--- src/rtl/branch_predictor.sv ---
// Branch target buffer with 2-bit saturating direction counters.
//
// Fetch presents lookup_pc and gets a zero-latency prediction
// (pred_hit, pred_taken, pred_next) from the registered table state.
// The resolve stage presents upd_* with the actual outcome. The block
// trains the table and, one cycle later, raises a mispredict/redirect
// pair so the core can flush its front end.
//
// Ports:
//   clk, rst_n      clock, synchronous active-low reset
//   lookup_pc       fetch PC
//   pred_hit        valid entry with matching tag
//   pred_taken      pred_hit & counter msb
//   pred_next       predicted next PC
//   upd_valid       resolved branch present this cycle
//   upd_pc          PC of the resolved branch
//   upd_taken       actual direction
//   upd_target      actual taken target
//   upd_pred_next   prediction that was made for this branch
//   mispredict      registered, high for one cycle after a wrong prediction
//   redirect_pc     registered correct next PC, valid with mispredict
//   stat_branches   saturating resolved-branch count
//   stat_mispred    saturating misprediction count
module branch_predictor #(
    parameter int unsigned ADDR_W    = 16,
    parameter int unsigned ENTRIES   = 16,
    parameter int unsigned PC_ALIGN  = 2,
    parameter logic [1:0]  ALLOC_CTR = 2'b10,
    parameter int unsigned STAT_W    = 16
) (
    input  logic              clk,
    input  logic              rst_n,
    input  logic [ADDR_W-1:0] lookup_pc,
    output logic              pred_hit,
    output logic              pred_taken,
    output logic [ADDR_W-1:0] pred_next,
    input  logic              upd_valid,
    input  logic [ADDR_W-1:0] upd_pc,
    input  logic              upd_taken,
    input  logic [ADDR_W-1:0] upd_target,
    input  logic [ADDR_W-1:0] upd_pred_next,
    output logic              mispredict,
    output logic [ADDR_W-1:0] redirect_pc,
    output logic [STAT_W-1:0] stat_branches,
    output logic [STAT_W-1:0] stat_mispred
);

    localparam int unsigned IDX_W = $clog2(ENTRIES);
    localparam int unsigned TAG_W = ADDR_W - PC_ALIGN - IDX_W;
    localparam logic [ADDR_W-1:0] PC_STEP = ADDR_W'(1) << PC_ALIGN;

    // Table state. Tags and targets carry no reset; valid guards them.
    logic              valid_q  [ENTRIES];
    logic [1:0]        ctr_q    [ENTRIES];
    logic [TAG_W-1:0]  tag_q    [ENTRIES];
    logic [ADDR_W-1:0] target_q [ENTRIES];

    logic              mispredict_q;
    logic [ADDR_W-1:0] redirect_pc_q;
    logic [STAT_W-1:0] stat_branches_q;
    logic [STAT_W-1:0] stat_mispred_q;

    // Lookup side
    logic [IDX_W-1:0] l_idx;
    logic [TAG_W-1:0] l_tag;
    logic             l_hit;

    always_comb begin
        l_idx      = lookup_pc[PC_ALIGN +: IDX_W];
        l_tag      = lookup_pc[ADDR_W-1 -: TAG_W];
        l_hit      = valid_q[l_idx] && (tag_q[l_idx] == l_tag);
        pred_hit   = l_hit;
        pred_taken = l_hit && ctr_q[l_idx][1];
        pred_next  = (l_hit && ctr_q[l_idx][1]) ? target_q[l_idx] : lookup_pc + PC_STEP;
    end

    // Update side
    logic [IDX_W-1:0]  u_idx;
    logic [TAG_W-1:0]  u_tag;
    logic              u_hit;
    logic [ADDR_W-1:0] actual_next;
    logic              u_mispred;

    always_comb begin
        u_idx       = upd_pc[PC_ALIGN +: IDX_W];
        u_tag       = upd_pc[ADDR_W-1 -: TAG_W];
        u_hit       = valid_q[u_idx] && (tag_q[u_idx] == u_tag);
        actual_next = upd_taken ? upd_target : upd_pc + PC_STEP;
        u_mispred   = (actual_next != upd_pred_next);
    end

    always_ff @(posedge clk) begin
        if (!rst_n) begin
            for (int i = 0; i < ENTRIES; i++) begin
                valid_q[i] <= 1'b0;
                ctr_q[i]   <= 2'b00;
            end
            mispredict_q    <= 1'b0;
            redirect_pc_q   <= '0;
            stat_branches_q <= '0;
            stat_mispred_q  <= '0;
        end else begin
            mispredict_q <= 1'b0;
            // Everything below is gated by upd_valid so X on idle upd_* is harmless.
            if (upd_valid) begin
                mispredict_q  <= u_mispred;
                redirect_pc_q <= actual_next;
                if (stat_branches_q != '1) begin
                    stat_branches_q <= stat_branches_q + STAT_W'(1);
                end
                if (u_mispred && (stat_mispred_q != '1)) begin
                    stat_mispred_q <= stat_mispred_q + STAT_W'(1);
                end

                if (u_hit) begin
                    if (upd_taken) begin
                        if (ctr_q[u_idx] != 2'b11) begin
                            ctr_q[u_idx] <= ctr_q[u_idx] + 2'b01;
                        end
                        target_q[u_idx] <= upd_target;
                    end else if (ctr_q[u_idx] != 2'b00) begin
                        ctr_q[u_idx] <= ctr_q[u_idx] - 2'b01;
                    end
                end else if (upd_taken) begin
                    // Direct-mapped: a taken miss evicts whatever aliases here.
                    valid_q[u_idx]  <= 1'b1;
                    tag_q[u_idx]    <= u_tag;
                    target_q[u_idx] <= upd_target;
                    ctr_q[u_idx]    <= ALLOC_CTR;
                end
            end
        end
    end

    assign mispredict    = mispredict_q;
    assign redirect_pc   = redirect_pc_q;
    assign stat_branches = stat_branches_q;
    assign stat_mispred  = stat_mispred_q;

endmodule

--- config.mk ---
export PLATFORM = ihp-sg13g2
export DESIGN_NAME = branch_predictor
export DESIGN_NICKNAME = d
export VERILOG_FILES = /design/src/rtl/branch_predictor.sv
export SDC_FILE = /design/constraint.sdc
export NUM_CORES = 1
export LEC_CHECK = 0
export BUFFER_PORTS_ARGS = -buffer_cell sg13g2_buf_2
export CAP_MARGIN = 0
export CORE_ASPECT_RATIO = 0.8
export CORE_MARGIN = 24
export CORE_UTILIZATION = 52
export CTS_CLUSTER_SIZE = 5
export DETAILED_ROUTE_END_ITERATION = 6
export PLACE_DENSITY = 0.71
export SLEW_MARGIN = 0
export SYNTH_ARGS = -nofsm -noshare
export SYNTH_HDL_FRONTEND = slang
export SYNTH_SLANG_ARGS = --single-unit
--- constraint.sdc ---
create_clock -name clk -period 2.3 [get_ports clk]
set_input_delay 0.23 -clock clk [delete_from_list [all_inputs] [get_ports clk]]
set_output_delay 0.23 -clock clk [all_outputs]
set_load 0.005 [all_outputs]
### Word level (Yosys, flattened, before mapping)

Memories as Yosys holds them, arrays and structs flattened.
Index checks and enable logic that the tools add are counted.

| word-level totals | value |
|---|---|
| input port bits | 68 |
| output and inout port bits | 67 |
| memories | 4 |
| register bits | 49 |
| word-level logic and storage cells | 66 |
| RAM bits | 464 |

| cells by class | value |
|---|---|
| equality and inequality tests | 6 |
| muxes and demuxes | 33 |
| $add $sub $neg | 6 |
| bitwise gates (word level) | 3 |
| reductions and logical operators | 10 |

Memories:

| memory | words | bits a word | read ports | clocked after Yosys merged registers in | wr ports | RTL line | RTL |
|---|---|---|---|---|---|---|---|
| target_q | 16 | 16 | 1 | 0 | 1 | 56 | `logic [ADDR_W-1:0] target_q [ENTRIES];` |
| tag_q | 16 | 10 | 2 | 0 | 1 | 55 | `logic [TAG_W-1:0] tag_q [ENTRIES];` |
| ctr_q | 16 | 2 | 2 | 0 | 16 | 54 | `logic [1:0] ctr_q [ENTRIES];` |
| valid_q | 16 | 1 | 2 | 0 | 16 | 53 | `logic valid_q [ENTRIES];` |

Operator list:

| cell | number |
|---|---|
| 2-to-1 mux 16 bit | 3 |
| adder 16 x 1 -> 16 bit (second input constant) | 2 |
| adder 16 x 3 -> 16 bit (second input constant) | 2 |
| inequality test 16 bit (second input constant) | 2 |
| 2-to-1 mux 1 bit | 25 |
| equality test 10 bit | 2 |
| inequality test 16 bit | 1 |
| 2-to-1 mux 4 bit | 2 |
| 2-to-1 mux 2 bit | 3 |
| AND reduction 2 bit | 3 |
| logical AND 1 bit | 4 |
| bitwise OR 1 bit | 3 |
| adder 2 x 1 -> 2 bit (second input constant) | 1 |
| inequality test 2 bit (second input constant) | 1 |
| nonzero test 2 bit | 1 |
| OR reduction 2 bit | 1 |
| subtractor 2 x 1 -> 2 bit (second input constant) | 1 |
| OR reduction 1 bit | 1 |

### Depth between registers and ports, before layout

Gate-level depths: netlist of the first run.
An unclocked memory read counts as a cell.

| logic depth | value |
|---|---|
| depth in word-level cells | 12 |
| gate-level depth with buffers | 17 |
| depth with buffers taken out | 9 |

### Worst setup path before layout of the first run

OpenSTA, ideal clock, no wires.

| path | value |
|---|---|
| kind | input to output |
| start point | input port lookup_pc[2] |
| end point | output port pred_next[2] |
| path slack | 200 ps |
| buffers on the path | 5 |
| data required time | 2070 ps |
| stages | 8 |
| data arrival time | 1870 ps |
| path through | buf_2 -> buf_4 -> buf_2 -> buf_2 -> buf_1 -> mux4_1 -> mux4_1 -> mux2_1 |

| on the way | value |
|---|---|
| longest elaborated chain between the ends | 5 |
| elaborated cells on any way between the ends | 9 |
| those cells by class | add/sub (1); eq/ne (1); mux (1); reduce/logical (2); memory (4) |

Ends and longest elaborated chain:

| what | RTL line | RTL |
|---|---|---|
| from (decl) | 33 | `input logic [ADDR_W-1:0] lookup_pc,` |
| memory (16 x 10 bit) | -- |  |
| equality test 10 bit | 71 | `l_hit = valid_q[l_idx] && (tag_q[l_idx] == l_tag);` |
| logical AND 1 bit | 71 |  |
| logical AND 1 bit | 74 | `pred_next = (l_hit && ctr_q[l_idx][1]) ? target_q[l_idx] : lookup_pc + PC_STEP;` |
| 2-to-1 mux 16 bit (*) | 74 |  |
| to (decl) | 36 | `output logic [ADDR_W-1:0] pred_next,` |

Every way passes the cells marked *; elsewhere a longest branch is shown, timed or not.

### Final worst setup path of the first run

| path | value |
|---|---|
| start point | input port lookup_pc[3] |
| end point | output port pred_next[6] |

Same word-level chain as after synthesis.

==> results of run 1 <==
[how the worst min path moves through the flow]
stage / startpoint / end / slack (ns) / cells past startpoint
floorplan: target_q[1][10]$_DFFE_PP_ / target_q[1][10]$_DFFE_PP_ / 0.26 / 2
global placement: target_q[0][10]$_DFFE_PP_ / target_q[0][10]$_DFFE_PP_ / 0.27 / 2
detailed placement: target_q[2][14]$_DFFE_PP_ / target_q[2][14]$_DFFE_PP_ / 0.28 / 2
CTS: upd_target[14] / target_q[9][14]$_DFFE_PP_ / 0.03 / 2
global route: upd_target[14] / target_q[9][14]$_DFFE_PP_ / 0.06 / 2
finish: upd_target[14] / target_q[9][14]$_DFFE_PP_ / 0.11 / 2
[cells in the final DEF (no fill, tap or decap), drive strengths merged]
cell,n
nand4,20
or2,16
and2,42
a22oi,5
xnor2,47
a221oi,6
nor2,70
buf,678
or4,1
tiehi,513
nand2b,16
and4,8
a21o,9
nand3b,4
inv,40
nor3,20
dfrbpq,513
or3,10
nand2,104
and3,9
o21ai,135
nor4,5
mux2,474
a21oi,43
nand3,38
nor2b,14
xor2,27
mux4,179
[what timing repair did]
item,in CTS,in global routing
pin swaps,6,5
setup buffers,5,19
gates resized for setup,33,14
endpoints found under the setup margin,16,17
[area by class of cell]
cell class,count,area [sq um],share of cell area
flip-flops and latches,513,25150,0.4008
multi-input cells,1302,21820,0.3477
repair buffers,549,5980,0.09531
clock buffers,129,5851,0.09326
tie cells,513,3723,0.05934
inverters,39,217.7,0.003470
clock inverters,1,7.258,0.0001157
[power by group through the flow]
stage	Combinational, mW	Clock (mW)	Sequential (mW)
3_3_place_gp	2.18	0	13.9
4_1_cts	2.26	11.4	13.8
2_1_floorplan	1.71	0	13.7
6_report	2.29	11.4	13.8
5_1_grt	2.46	11.8	13.9
3_5_place_dp	2.22	0	13.9
[through the flow]
stage               setup slack, ns  hold WS, ns    util  instance area [sq um]
CTS                         -0.1312      0.03117  0.6636                  62420
finish                     -0.08924       0.1130  0.6671                  62740
detailed placement          -0.2269       0.2775  0.5990                  56340
floorplan                    0.1995       0.2622       -                  53460
global route                -0.2108      0.06174  0.6671                  62740
global placement            -0.2540       0.2713  0.5990                  56340
[worst max-delay path, delay by kind of cell]
| kind | cells | cell delay (ns) |
|---|---|---|
| buffers and inverters | 5 | 0.61 |
| multiplexers | 3 | 0.55 |
| AND/OR/NAND/NOR | 3 | 0.40 |
| AO/OA/AOI/OAI | 2 | 0.25 |
| XOR/XNOR | 1 | 0.12 |
[sequential cells by signal, indices dropped and copies added (netlist names)]
register,flops
ctr_q,32
tag_q,160
redirect_pc,16
target_q,256
mispredict,1
valid_q,16
stat_mispred,16
stat_branches,16
[layer usage]
| metal | track usage | vias to the layer above | part of all wire |
|---|---|---|---|
| Metal5 | 0 | - | 0.00061 |
| Metal2 | 0.2673 | 9008 | 0.54 |
| Metal4 | 0.003314 | 13 | 0.030 |
| Metal1 | - | 9559 | - |
| Metal3 | 0.1732 | 439 | 0.43 |
[kinds of logic after synthesis]
group	Yosys count	synth area share
and+or+nand+nor	377	0.06737
AOI/OAI and AO/OA	198	0.03859
other	1	0.0001459
DFF	513	0.5052
xor gates and xnor gates	74	0.02159
muxes	653	0.3100
buffers and inverters	288	0.05705
==> reports/qor.csv, run 1 <==
stage,metric,value,unit
critical_path,cp.arrival,2.16,ns
critical_path,required,2.07,ns
synthesis,synth_seq_area_share,0.5052,
power,power_density,438.7,nW/um^2
final_layout,final_cells,3046,
route,wl_metal2,58500,um
clock_tree,clockBufferDepth,3,
grt,antenna_found_initial,0,
sta,tightest_slew,0.5195,ns
power,switching_share,0.1696,
clock_tree,h-tree-depth,4,
synthesis,synth-seq-cells,513,
floorplanning,core_area,94060,sq um
critical_path,setup.worst_path.start_class,primary input,
critical_path,reg2reg_depth,14,
sta,grt_setup_unrepaired,yes,
sta,relSlewSlack,0.7928,
critical_path,crit_path_max_incr_delay,0.25,ns
grt,grt_overflow_total,0,
route,wl_metal4,3214,um
critical_path,worstSetupPathType,in -> out,
clock_tree,tritoncts,built,
synthesis,ys_dominant_reg_cell,dfrbpq_1,
sta,fin_ws,-0.08924,ns
route,vias,19020,
route,wl,108500,um
power,p_int,22.85,mW
floorplanning,rows,72,
placed_design,placed_cells,2892,
sta,fin_crit,2.389,ns
synthesis,synth_commonest_cells,"513 x dfrbpq_1, 473 x mux2_1, 179 x mux4_1, 140 x buf_1, 135 x o21ai_1",
sta,setup_violations,9,
sta,fin_worst_skew,0.007738,ns
synthesis,synth_area_leaders,"dfrbpq_1 51%, mux2_1 17%, mux4_1 14%",
route,ant_nets,0,
sta,fmax,418.5,MHz
power,power.switching,4.670,mW
floorplanning,start_util,0.5289,
critical_path,path_cells,buf_2 > buf_4 > mux4_1 > mux2_1 > xnor2_1 > and2_1 > a22oi_1 > buf_4 > nand3b_1 > nor4_2 > buf_8 > mux2_1 > a221oi_1 > buf_2,
critical_path,ff2ff_setup_slack,0.16,ns
final_layout,drive_gt1_frac,0.1569,
floorplanning,die_y,324.6,um
sta,final_hold_viol_count,0,
route,first_pass_iters,4,
route,routedWlPerCell,35.61,um
floorplanning,die_w,393.8,um
synthesis,post-synth-top-count-cell,dfrbpq_1,
synthesis,postSynthCellCount,2104,
power,leakage,2481,nW
critical_path,endpoint,pred_next[6],
synthesis,yosysTopAreaCellShare,0.5052,
critical_path,crit_path_end_kind,output port,
critical_path,r2r_start,tag_q[6][3]$_DFFE_PP_,
worst_hold_path,min_path_type,in -> reg,
floorplanning,die_area,127800,sq um
power,combPwrFrac,0.083,
route,remaining_drc_errors,0,
final_layout,final_nets,3106,
grt,grt_pass1_vias,19970,
floorplanning,nWellTaps,0,
final_layout,antenna_cells,0,
clock_tree,hold_buffers,0,
outcome,violations,"max-fanout violations, negative setup slack",
critical_path,crit_slowest_cell,mux4_1,
clock_tree,clockRootBuffer,buf_16,
placed_design,place.port_buffers,134,
outcome,status,"complete, but fails checks",
route,wl_metal3,46700,um
power,peakVddDrop,21550,uV
route,drtIter0Drc,1028,
placed_design,gp_congestion,0.4960,
critical_path,worst-path-max-fanout,6,
synthesis,synth_area_leader_cell,dfrbpq_1,
clock_tree,cts_buffers,120,
synthesis,postSynthAreaPerCell,23.64,sq um
clock_tree,cts.sinks,513,
critical_path,worstSetupStartpoint,lookup_pc[3],
sta,period_share,1.039,
power,pwr-share-seq,0.503,
route,viasPerCell,6.244,
critical_path,r2r_end,ctr_q[4][1]$_SDFFCE_PN0P_,
sta,drv_fanout,1,
clock_tree,clkTransAtPathRegs,0.02,ns
floorplanning,ios,135,
power,finalPower,27.53,mW
grt,grt_pass1_wl,160600,um
grt,grt_max_degree,17,
synthesis,ys_warn_count,1,
power,clkPwrFrac,0.414,
flow_run,drv_cap,0,
final_layout,fillCellCount,4091,
synthesis,syn_area,49740,sq um
clock_tree,insertion_delay,0.34,ns
placed_design,post-dp-hpwl,83340,um
synthesis,synth.distinct_cells,38,
grt,gr-usage-all-layers,0.1088,
sta,drv_slew,0,
sta,finalSetupTns,-0.3055,ns
final_layout,syn2layout_area_growth,26.13,%
No activity file was read; power rests on OpenSTA's default activity.
==> run 2, diff against run 1 <==
==> constraint.sdc (replaced) <==
create_clock -name clk -period 2.75 [get_ports clk]
set_input_delay 0.275 -clock clk [delete_from_list [all_inputs] [get_ports clk]]
set_output_delay 0.275 -clock clk [all_outputs]
set_load 0.005 [all_outputs]
==> reports/qor.csv, run 2 (synthesis results as in run 1) <==
stage,metric,value,unit
sta,period_share,0.9624,
final_layout,largest_registers,"target_q (256), tag_q (160), ctr_q (32)",
power,switching_share,0.1683,
placed_design,post-dp-hpwl,80790,um
route,wl,106000,um
critical_path,setup.worst_path.start_class,primary input,
floorplanning,rows,72,
power,finalPower,22.92,mW
critical_path,cp.arrival,2.37,ns
power,combPwrFrac,0.080,
power,peakVddDrop,14320,uV
grt,grt_pass1_vias,19930,
clock_tree,cts.sinks,513,
sta,finalSetupTns,0,ns
route,vias,18680,
grt,grt_max_degree,17,
clock_tree,clkTransAtPathRegs,0.02,ns
clock_tree,insertion_delay,0.34,ns
clock_tree,clockBufferDepth,3,
sta,relSlewSlack,0.7552,
power,leakage,2561,nW
floorplanning,ios,135,
sta,fmax,377.9,MHz
grt,grt_pass1_wl,157600,um
power,p_int,19.06,mW
sta,fin_crit,2.647,ns
sta,tightest_slew,0.6137,ns
sta,drv_fanout,1,
placed_design,place.port_buffers,134,
final_layout,utilization,0.6452,
route,viasPerCell,6.360,
final_layout,final_nets,2997,
final_layout,largest_register_ffs,256,
route,first_pass_iters,5,
outcome,status,"complete, but fails checks",
route,ant_nets,0,
power,clkPwrFrac,0.415,
sta,drv_slew,0,
sta,final_hold_viol_count,0,
outcome,violations,max-fanout violations,
clock_tree,h-tree-depth,4,
clock_tree,tritoncts,built,
floorplanning,core_area,94060,sq um
floorplanning,die_w,393.8,um
placed_design,gp_congestion,0.4889,
grt,gr-usage-all-layers,0.1066,
route,remaining_drc_errors,0,
power,power_density,377.6,nW/um^2
clock_tree,cts_buffers,120,
final_layout,final_cell_mix,"513 x dfrbpq_1, 513 x tiehi, 473 x mux2_1, 208 x buf_1, 193 x buf_2",
final_layout,final_cells,2937,
critical_path,crit_path_end_kind,output port,
clock_tree,hold_buffers,0,
sta,fin_worst_skew,0.008557,ns
flow_run,drv_cap,0,
grt,antenna_found_initial,0,
route,drtIter0Drc,1088,
floorplanning,start_util,0.5289,
grt,grt_overflow_total,0,
sta,setup_violations,0,
placed_design,placed_cell_area,54820,sq um
power,power.switching,3.858,mW
floorplanning,die_y,324.6,um
final_layout,drive_gt1_frac,0.1301,
critical_path,required,2.48,ns
final_layout,antenna_cells,0,
power,pwr-share-seq,0.505,
route,routedWlPerCell,36.09,um
final_layout,syn2layout_area_growth,22.00,%
placed_design,placed_cells,2807,
floorplanning,die_area,127800,sq um
critical_path,worst-path-max-fanout,8,
clock_tree,clockRootBuffer,buf_16,
final_layout,top_register,target_q,
final_layout,design_area,60690,sq um
floorplanning,nWellTaps,0,
worst_hold_path,min_path_type,in -> reg,
sta,grt_setup_unrepaired,no,
critical_path,worstSetupPathType,in -> out,
==> run 2: layer usage <==
metal | share of wire | GRT usage | wire length (um)
Metal5 | 0.00045 | 0 | 48
Metal4 | 0.032 | 0.003249 | 3436
Metal3 | 0.43 | 0.1676 | 45200
Metal2 | 0.54 | 0.2647 | 57320
==> run 2: worst paths after layout <==
kind / depth (start not counted) / slack, ns / startpoint / to
worst min-delay path: 2 / 0.15 / upd_target[2] / target_q[8][2]$_DFFE_PP_
worst max register to register: 12 / 0.54 / tag_q[13][5]$_DFFE_PP_ / ctr_q[0][1]$_SDFFCE_PN0P_
worst max-delay path: 13 / 0.10 / lookup_pc[5] / pred_next[5]
worst min register to register: 2 / 0.28 / target_q[3][14]$_DFFE_PP_ / target_q[3][14]$_DFFE_PP_
==> run 2: metrics by stage <==
step,hold WS [ns],setup WS (ns)
after global placement,0.2735,-0.008982
after global routing,0.1042,0.006762
final,0.1541,0.1034
after CTS,0.07172,0.06058
after floorplan,0.2622,0.5595
after detailed placement,0.2773,-0.008027
==> run 2: critical path: stages <==
cell,delay [ns]
buf_2,0.16
buf_1,0.25
mux4_1,0.19
mux2_1,0.13
xnor2_1,0.07
and2_1,0.09
a22oi_1,0.17
nand3b_1,0.16
nor4_1,0.33
buf_1,0.17
mux2_1,0.17
mux2_1,0.12
buf_2,0.09
==> run 2: power by group through the flow <==
stage | clock network, mW | registers, mW | logic, mW
2_1_floorplan | 0 | 11.5 | 1.43
3_3_place_gp | 0 | 11.6 | 1.77
3_5_place_dp | 0 | 11.6 | 1.80
4_1_cts | 9.54 | 11.6 | 1.82
5_1_grt | 9.87 | 11.6 | 1.98
6_report | 9.51 | 11.6 | 1.84
==> run 2: area by class of cell <==
cell class | instances | area (sq um)
clock inverter | 1 | 7.258
sequential | 513 | 25130
clock buffer | 129 | 5851
fill | 4215 | 33370
timing repair buffer | 440 | 3990
inverter | 39 | 217.7
tie | 513 | 3723
multi-input combinational | 1302 | 21770
==> run 2: timing repair <==
item,in CTS,in global routing
setup buffers,0,0
gates resized for setup,1,3
setup endpoints to repair,1,4
==> run 3, diff against run 2 <==
--- a/config.mk
+++ b/config.mk
@@ -5,14 +5,17 @@
 export SDC_FILE = /design/constraint.sdc
 export NUM_CORES = 1
 export LEC_CHECK = 0
+export ABC_AREA = 1
 export BUFFER_PORTS_ARGS = -buffer_cell sg13g2_buf_2
 export CAP_MARGIN = 0
+export CELL_PAD_IN_SITES_DETAIL_PLACEMENT = 2
+export CELL_PAD_IN_SITES_GLOBAL_PLACEMENT = 2
 export CORE_ASPECT_RATIO = 0.8
-export CORE_MARGIN = 24
-export CORE_UTILIZATION = 52
+export CORE_MARGIN = 20
+export CORE_UTILIZATION = 44
 export CTS_CLUSTER_SIZE = 5
 export DETAILED_ROUTE_END_ITERATION = 6
-export PLACE_DENSITY = 0.71
+export PLACE_DENSITY_LB_ADDON = 0.1
 export SLEW_MARGIN = 0
 export SYNTH_ARGS = -nofsm -noshare
 export SYNTH_HDL_FRONTEND = slang
==> reports/qor.csv, run 3 <==
stage,metric,value,unit
synthesis,yosysTopAreaCellShare,0.5149,
floorplanning,die_w,412.4,um
critical_path,worst-path-max-fanout,8,
synthesis,synth_seq_area_share,0.5149,
grt,grt_pass1_wl,235300,um
sta,fin_worst_skew,0.01548,ns
floorplanning,die_y,337.9,um
route,wl_metal3,71020,um
final_layout,largest_registers,"target_q (256), tag_q (160), ctr_q (32)",
synthesis,ys_dominant_reg_cell,dfrbpq_1,
power,peakVddDrop,13940,uV
synthesis,postSynthCellCount,3277,
final_layout,final_nets,4242,
sta,relSlewSlack,0.7732,
grt,grt_max_degree,17,
critical_path,worstSetupPathType,in -> out,
clock_tree,insertion_delay,0.36,ns
synthesis,synth_area_leader_cell,dfrbpq_1,
synthesis,syn_area,48820,sq um
sta,final_hold_viol_count,0,
final_layout,top_register,target_q,
synthesis,synth_commonest_cells,"705 x nand2_1, 513 x dfrbpq_1, 480 x o21ai_1, 303 x nand3_1, 203 x nand2b_1",
floorplanning,nWellTaps,0,
grt,gr-usage-all-layers,0.1477,
outcome,status,"complete, but fails checks",
synthesis,synth-seq-cells,513,
power,power_density,379.7,nW/um^2
critical_path,cp.arrival,2.41,ns
route,wl_metal4,8011,um
route,first_pass_iters,5,
sta,tightest_slew,0.5688,ns
placed_design,place_ws,-0.09064,ns
critical_path,path_cells,buf_2 > buf_1 > buf_1 > nand3_1 > nand3_1 > nand2_1 > nand2_1 > nand4_1 > nor2_1 > nand3_1 > buf_4 > buf_2 > nand2_1 > o21ai_1 > buf_2,
sta,fmax,372.0,MHz
clock_tree,cts_buffers,120,
critical_path,crit_path_max_incr_delay,0.33,ns
route,viasPerCell,6.455,
final_layout,design_area,60990,sq um
synthesis,postSynthAreaPerCell,14.90,sq um
clock_tree,h-tree-depth,4,
placed_design,place.port_buffers,134,
final_layout,ff_latch_area,25130,sq um
floorplanning,ios,135,
route,remaining_drc_errors,0,
grt,grt_pass1_vias,28320,
final_layout,syn2layout_area_growth,24.93,%
floorplanning,start_util,0.4451,
clock_tree,clockRootBuffer,buf_16,
final_layout,drive_gt1_frac,0.1045,
route,wl_metal2,81960,um
synthesis,synth_area_leaders,"dfrbpq_1 51%, nand2_1 10%, o21ai_1 8.9%",
final_layout,layout_commonest_cell,nand2_1,
floorplanning,rows,78,
placed_design,gp_congestion,0.5155,
critical_path,required,2.48,ns
sta,grt_setup_unrepaired,yes,
route,drtIter0Drc,1645,
placed_design,post-dp-hpwl,119800,um
critical_path,setup.worst_path.start_class,primary input,
final_layout,multiInputGateArea,20510,sq um
worst_hold_path,min_path_type,in -> reg,
floorplanning,core_area,109700,sq um
critical_path,crit_slowest_cell,buf_1,
grt,grt_overflow_total,0,
synthesis,post-synth-top-count-cell,nand2_1,
clock_tree,cts_setup_buffers,0,
floorplanning,die_area,139400,sq um
clock_tree,clkTransAtPathRegs,0.02,ns
final_layout,largest_register_ffs,256,
sta,setup_violations,0,
synthesis,ys_warn_count,1,
sta,fin_crit,2.688,ns
sta,drv_slew,0,
final_layout,antenna_cells,0,
sta,period_share,0.9775,
flow_run,drv_cap,0,
critical_path,crit_path_end_kind,output port,
power,leakage,3336,nW
grt,antenna_found_initial,0,
clock_tree,clockBufferDepth,3,
clock_tree,tritoncts,built,
placed_design,placed_cell_area,55040,sq um
synthesis,synth.distinct_cells,34,
route,routedWlPerCell,38.56,um
route,wl,161300,um
route,vias,27000,
clock_tree,cts.sinks,513,
outcome,violations,max-fanout violations,
final_layout,fillCellCount,6788,
sta,drv_fanout,1,
sta,fin_ws,0.06181,ns
final_layout,final_cell_mix,"705 x nand2_1, 513 x dfrbpq_1, 513 x tiehi, 480 x o21ai_1, 303 x nand3_1",
route,ant_nets,0,
run 3: worst max-delay path, delay by kind of cell:
family                 cells  cell delay, ns
AND/OR/NAND/NOR            8            0.96
buffers and inverters      6            1.10
AO/OA/AOI/OAI              1            0.09
run 3: layout make-up:
type,count,area share
Inverter,132,0.01208
Timing Repair Buffer,548,0.08244
Multi-Input combinational cell,2346,0.3363
Sequential cell,513,0.4121
Tie cell,513,0.06105
Clock buffer,129,0.09595
Clock inverter,1,0.0001190
run 3: kinds of logic after synthesis:
logic type	count (synthesis)	share of synthesized area
compound gates	826	0.1621
simple gates	1484	0.2470
flops	513	0.5149
other cells	1	0.0001487
mux	1	0.0003717
buf+inv	417	0.06501
xor+xnor	35	0.01041
run 3: worst paths after layout:
check	start	endpoint	slack (ns)	cells after the start
hold / removal	rst_n	ctr_q[14][1]$_SDFFCE_PN0P_	0.19	3
setup / recovery	lookup_pc[4]	pred_next[4]	0.06	15
hold reg to reg	target_q[8][14]$_DFFE_PP_	target_q[8][14]$_DFFE_PP_	0.28	2
setup reg to reg	tag_q[8][8]$_DFFE_PP_	tag_q[5][3]$_DFFE_PP_	0.41	15
run 3: timing repair:
action,in CTS,in global routing
resized for setup,10,26
endpoints found under the setup margin,16,17
hold buffers,0,0
pin swaps,0,2
run 3: per-stage QoR:
stage          power (mW)  utilization  instances   TNS, ns  hold slack, ns
6_report            23.16       0.5560       4182         0          0.1857
3_3_place_gp        13.23       0.5018       4052  -0.07832          0.2749
5_1_grt             23.68       0.5560       4182  -0.05031          0.1155
2_1_floorplan       12.63            -       3789         0          0.2657
3_5_place_dp        13.38       0.5018       4052   -0.2216          0.2786
4_1_cts             23.06       0.5554       4182         0          0.1330
run 3: power by group:
| group | internal, mW | switching [mW] |
|---|---|---|
| Clock | 6.78 | 2.92 |
| Combinational | 0.663 | 1.16 |
| Sequential | 11.2 | 0.406 |
run 3: metal layers:
metal   part of all wire  vias up  global-route usage
Metal1                 -    12720                   -
Metal2              0.51    13330              0.3615
Metal3              0.44      915              0.2340
Metal4             0.050       30            0.009724
Metal5            0.0016        -           0.0003386
